**src/rtl/preg_release_queue.sv**
```systemverilog
// rtl/preg_release_queue.sv - commit-side release FIFO feeding the physical-register free list
module preg_release_queue #(
    parameter int PHYS_REGS = 64,
    parameter int DEPTH     = 16,
    localparam int TW = $clog2(PHYS_REGS),
    localparam int AW = $clog2(DEPTH),
    localparam int CW = AW + 1
) (
    input  logic          clk,
    input  logic          reset,
    input  logic          rel0_valid,
    input  logic [TW-1:0] rel0_phys,
    input  logic          rel1_valid,
    input  logic [TW-1:0] rel1_phys,
    output logic          rel_ready,
    output logic          free_en,
    output logic [TW-1:0] free_phys,
    output logic [CW-1:0] occupancy,
    output logic          empty,
    output logic          ovf_err,
    output logic          dup_err
);

    logic [TW-1:0]        mem_q [DEPTH];
    logic [AW-1:0]        wr_ptr_q, wr_ptr_d;
    logic [AW-1:0]        rd_ptr_q, rd_ptr_d;
    logic [CW-1:0]        count_q, count_d;
    logic [PHYS_REGS-1:0] pending_q, pending_d;
    logic                 free_en_q;
    logic [TW-1:0]        free_phys_q;
    logic                 ovf_err_q, dup_err_q;

    logic          pop;
    logic          any_valid;
    logic          same_tag;
    logic          acc0, acc1;
    logic          dup0, dup1;
    logic          ovf;
    logic [1:0]    n_acc;
    logic [AW-1:0] wr1_addr;
    logic [TW-1:0] pop_tag;

    // Two free slots are needed so commit never has to split a retire pair.
    assign rel_ready = (count_q <= CW'(DEPTH - 2));
    assign occupancy = count_q;
    assign empty     = (count_q == '0);
    assign free_en   = free_en_q;
    assign free_phys = free_phys_q;
    assign ovf_err   = ovf_err_q;
    assign dup_err   = dup_err_q;

    // Accept/drop decisions use the pre-edge pending mask, so a tag leaving this cycle still counts as pending.
    always_comb begin
        any_valid = rel0_valid | rel1_valid;
        same_tag  = rel0_valid & rel1_valid & (rel0_phys == rel1_phys);
        pop       = (count_q != '0);
        pop_tag   = mem_q[rd_ptr_q];
        ovf       = any_valid & ~rel_ready;
        acc0      = rel_ready & rel0_valid & ~pending_q[rel0_phys];
        dup0      = rel_ready & rel0_valid &  pending_q[rel0_phys];
        acc1      = rel_ready & rel1_valid & ~pending_q[rel1_phys] & ~same_tag;
        dup1      = rel_ready & rel1_valid & (pending_q[rel1_phys] | same_tag);
        n_acc     = {1'b0, acc0} + {1'b0, acc1};
        wr1_addr  = wr_ptr_q + AW'(acc0);
        wr_ptr_d  = wr_ptr_q + AW'(n_acc);
        rd_ptr_d  = pop ? rd_ptr_q + AW'(1) : rd_ptr_q;
        count_d   = count_q + CW'(n_acc) - CW'(pop);
        pending_d = pending_q;
        if (pop) begin
            pending_d[pop_tag] = 1'b0;
        end
        if (acc0) begin
            pending_d[rel0_phys] = 1'b1;
        end
        if (acc1) begin
            pending_d[rel1_phys] = 1'b1;
        end
    end

    // Tag storage; stale contents after reset are harmless because the pointers and count restart.
    always_ff @(posedge clk) begin
        if (acc0) begin
            mem_q[wr_ptr_q] <= rel0_phys;
        end
        if (acc1) begin
            mem_q[wr1_addr] <= rel1_phys;
        end
    end

    // Pointers, count, pending mask, registered release pulse and sticky error flags.
    always_ff @(posedge clk or posedge reset) begin
        if (reset) begin
            wr_ptr_q    <= '0;
            rd_ptr_q    <= '0;
            count_q     <= '0;
            pending_q   <= '0;
            free_en_q   <= 1'b0;
            free_phys_q <= '0;
            ovf_err_q   <= 1'b0;
            dup_err_q   <= 1'b0;
        end else begin
            wr_ptr_q    <= wr_ptr_d;
            rd_ptr_q    <= rd_ptr_d;
            count_q     <= count_d;
            pending_q   <= pending_d;
            free_en_q   <= pop;
            free_phys_q <= pop ? pop_tag : '0;
            if (ovf) begin
                ovf_err_q <= 1'b1;
            end
            if (dup0 | dup1) begin
                dup_err_q <= 1'b1;
            end
        end
    end

endmodule
```
**config.mk**
```make
export PLATFORM = asap7
export DESIGN_NAME = preg_release_queue
export DESIGN_NICKNAME = d
export VERILOG_FILES = /design/src/rtl/preg_release_queue.sv
export SDC_FILE = /design/constraint.sdc
export NUM_CORES = 1
export LEC_CHECK = 0
export ABC_AREA = 1
export BUFFER_PORTS_ARGS = -buffer_cell BUFx2_ASAP7_75t_R
export CAP_MARGIN = 5
export CORE_ASPECT_RATIO = 1.4
export CORE_MARGIN = 1
export CORE_UTILIZATION = 69
export CORNER = TC
export DETAILED_ROUTE_END_ITERATION = 10
export PLACE_DENSITY = 0.87
export SYNTH_ARGS = -nofsm -noshare
export SYNTH_HDL_FRONTEND = slang
export SYNTH_SLANG_ARGS = --single-unit
```
**constraint.sdc**
```tcl
# times in ps, capacitances in fF
create_clock -name clk -period 1130 [get_ports clk]
set_input_delay 169.5 -clock clk [delete_from_list [all_inputs] [get_ports clk]]
set_output_delay 169.5 -clock clk [all_outputs]
set_load 2 [all_outputs]
```
==> impl_metrics.json <==
{
  "outcome": "finished, final reports clean",
  "wl_m3_mm": 2.770,
  "yosysWarnings": 1,
  "via_per_inst": 8.086,
  "post_dp_cell_area_um2": 206.2,
  "synth_compound_area_share_pct": 22.65,
  "drt-m2-wl_mm": 1.406,
  "worst_slack_ps": 381.7,
  "synth_ff_type": "DFFHQNx1",
  "r2r-end": "pending_q[62]",
  "firstDrtPassIters": 4,
  "leakagePower_nw": 153.7,
  "hold_depth": 1,
  "cts_htree_levels": 4,
  "path_cells": "BUFx2 -> BUFx3 -> NOR2x1 -> NAND2x1 -> NOR2x1 -> NOR2x1 -> NAND3x1 -> NAND2x1 -> NOR2x1 -> AOI21x1 -> NAND2x1 -> NOR2x1 -> AOI21x1 -> OAI21x1 -> BUFx3 -> NOR2x1 -> NOR2x1 -> INVx1 -> OAI21x1",
  "synth.distinct_cells": 34,
  "cts_hold_buf": 0,
  "finalNetCount": 1768,
  "area_delta_synth_final_pct": 4.408,
  "vdd_ir_drop_max_v": 0.002431,
  "worst_pin_slew_ps": 263.8,
  "maxCapViolCount": 0,
  "fin_area_um2": 211.7,
  "regToRegStartpoint": "rd_ptr_q[0]",
  "synth-xor-area-share_pct": 1.661,
  "die_area_um2": 367.3,
  "critPathLaunchType": "input pin",
  "start_util_pct": 70.38,
  "tns_ps": 0,
  "num_rows": 74,
  "fin_util_pct": 73.48,
  "grt.total_usage_pct": 17.08,
  "yosysSeqAreaShare_pct": 29.89,
  "drive_above_1_share_pct": 12.14,
  "boundaryPins": 32,
  "critPathArrivalTime_ps": 818,
  "finalCritPeriodShare_pct": 66.22,
  "routed_wl_mm": 5.171,
  "min_path_type": "reg2reg",
  "cts_buffer_depth": 2,
  "synth_seq_cells": 182,
  "path_max_fanout": 20,
  "cp_top_family": "simple AND/OR/NAND/NOR gates",
  "drc": 0,
  "slowest_stage": "OAI21x1",
  "rsz0062_at_grt": "no",
  "diodes": 0,
  "post_cts_resized": 0,
  "final-hold-violation-count": 0,
  "ant_nets": 0,
  "core_area_um2": 288.1,
  "critPathCaptureType": "flop",
  "fin_crit_ps": 748.3,
  "m4WireLength_um": 697,
  "die_w_um": 16.49,
  "grt_pass1_vias": 14030,
  "place_ws_ps": 304.7,
  "dr_total_vias": 15450,
  "synth_comb_area_leader": "simple AND/OR/NAND/NOR gates",
  "grt_max_degree": 62,
  "finClkSkew_ps": 6.915,
  "cp_num_cells": 19,
  "hpwlAfterDp_mm": 3.589,
  "numClockSinks": 182,
  "relSlewSlack_pct": 17.55,
  "synth-adder-area-share_pct": 0.2014,
  "overflow": 0,
  "final_max_slew_viol_count": 0,
  "path_clk_slew_ps": 17,
  "crit_buf_inv": 4,
  "crit_end": "mem_q[0][3]",
  "synthSimpleGateAreaFrac_pct": 38.16,
  "async_flop_share_pct": 47.25,
  "dieHeight_um": 22.28,
  "place_inst": 1879,
  "critPathMaxStageDelay_ps": 82,
  "startpoint": "rel0_phys[1]",
  "cts_buffers": 17,
  "post-cts-setup-buffers": 0,
  "rrSetupSlack_ps": 508,
  "crit_top_cell": "NOR2x1",
  "crit_type": "in2reg",
  "grt_pass1_wl_mm": 7.704,
  "portBuffers": 31,
  "avgSynthCellArea_um2": 0.1188,
  "r2r_cells": 12,
  "gp_congestion": 0.6603,
  "fin_cells": 1911,
  "post_drt_wl_per_cell_um": 2.706,
  "syn_area_um2": 202.7,
  "first_iter_violations": 357,
  "max_freq_mhz": 1336,
  "power.density_nw_per_um2": 6073,
  "critPathRequiredTime_ps": 1199,
  "fillers": 1506,
  "setup_viol": 0,
  "syn_inst": 1707,
  "tritoncts": "built",
  "cts-root-buf": "BUFx4",
  "clk_latency_ps": 90
}
-- how the worst min path moves through the flow --
stage / startpoint / endpoint
2_1_floorplan: mem_q[3][2] / mem_q[3][2]
3_3_place_gp: mem_q[3][2] / mem_q[3][2]
3_5_place_dp: mem_q[3][2] / mem_q[3][2]
4_1_cts: mem_q[0][3] / mem_q[0][3]
5_1_grt: mem_q[14][3] / mem_q[14][3]
6_report: mem_q[0][3] / mem_q[0][3]
-- cells by family (layout without fill, tap and decap cells) --
group                      Yosys count  count (layout)
AOI/OAI and AO/OA                  421             421
xor gates and xnor gates            21              21
DFF                                182             182
buffers and inverters              260             231
and+or+nand+nor                    820             820
other                                1              86
adders and majority gates            2               2
-- worst register-to-register path, stage by stage, from the launching register on --
cell	delay, ps
DFFASRHQNx1	56
BUFx3	69
INVx1	123
BUFx3	69
AO21x1	36
AO21x1	21
AO21x1	23
AND2x2	21
AO21x1	37
AO21x1	38
NOR2x1	63
AOI21x1	27
OR3x1	32
-- state kept, by name, summed over array words and instances (netlist names) --
register and count:
rd_ptr_q 4, dup_err 1, wr_ptr_q 4, free_phys 6
pending_q 64, occupancy 5, free_en 1, mem_q 96
ovf_err 1
-- synthesized netlist by cell type (all sizes together) (3+ instances only) --
cell	count	area, um2
OA211	4	0.4666
NOR3	29	4.913
XNOR2	6	0.9623
BUF	106	8.106
AND3	72	6.299
AOI21	109	12.71
INV	154	6.926
OR2	20	1.750
AOI22	37	5.395
OAI21	110	12.83
OA21	21	2.143
NAND2	251	22.19
NOR2	269	23.53
DFFASRHQN	86	32.60
OR3	77	6.736
NAND3	40	6.415
AND2	56	4.899
AO21	138	12.07
DFFHQN	96	27.99
XOR2	15	2.406
OR4	3	0.3062
-- per-layer routing --
metal	share of wire, %	track usage [%]
M2	27	34.59
M3	54	37.67
M4	13	3.300
M5	5.4	6.771
M6	0.077	0.05269
M7	0.25	0.3781
-- power by group --
group / leakage (nW) / switching [mW] / internal [mW] / total (mW)
clock network: 7.88 / 0.0748 / 0.0902 / 0.165
registers: 36.6 / 0.0875 / 0.345 / 0.432
logic: 109 / 0.431 / 0.257 / 0.688
total: 154 / 0.594 / 0.692 / 1.29
-- area by class of cell --
type	count	area (um2)	share of cell area [%]
clock buffer	25	4.811	2.273
clock inverter	7	0.6415	0.3031
inverter	154	6.940	3.279
multi-input combinational	1264	127.1	60.03
sequential	182	60.59	28.63
tap	148	4.316	2.039
tie	86	3.762	1.777
timing repair buffer	45	3.543	1.674
-- per-stage QoR --
stage / hold slack (ps) / total power, mW
2_1_floorplan: 49.26 / 1.024
3_3_place_gp: 51.13 / 1.103
3_5_place_dp: 51.18 / 1.113
4_1_cts: 51.64 / 1.273
5_1_grt: 53.27 / 1.316
6_report: 51.12 / 1.285
-- placed cells by master, fill, tap and decap left out, types with 77 or more instances in the layout --
master         n
AO21x1       138
AOI21x1      109
DFFASRHQNx1   86
DFFHQNx1      96
INVx1        145
NAND2x1      247
NOR2x1       269
OAI21x1      110
OR3x1         77
TIEHIx1       86
Power figures use the tool's default switching activity.
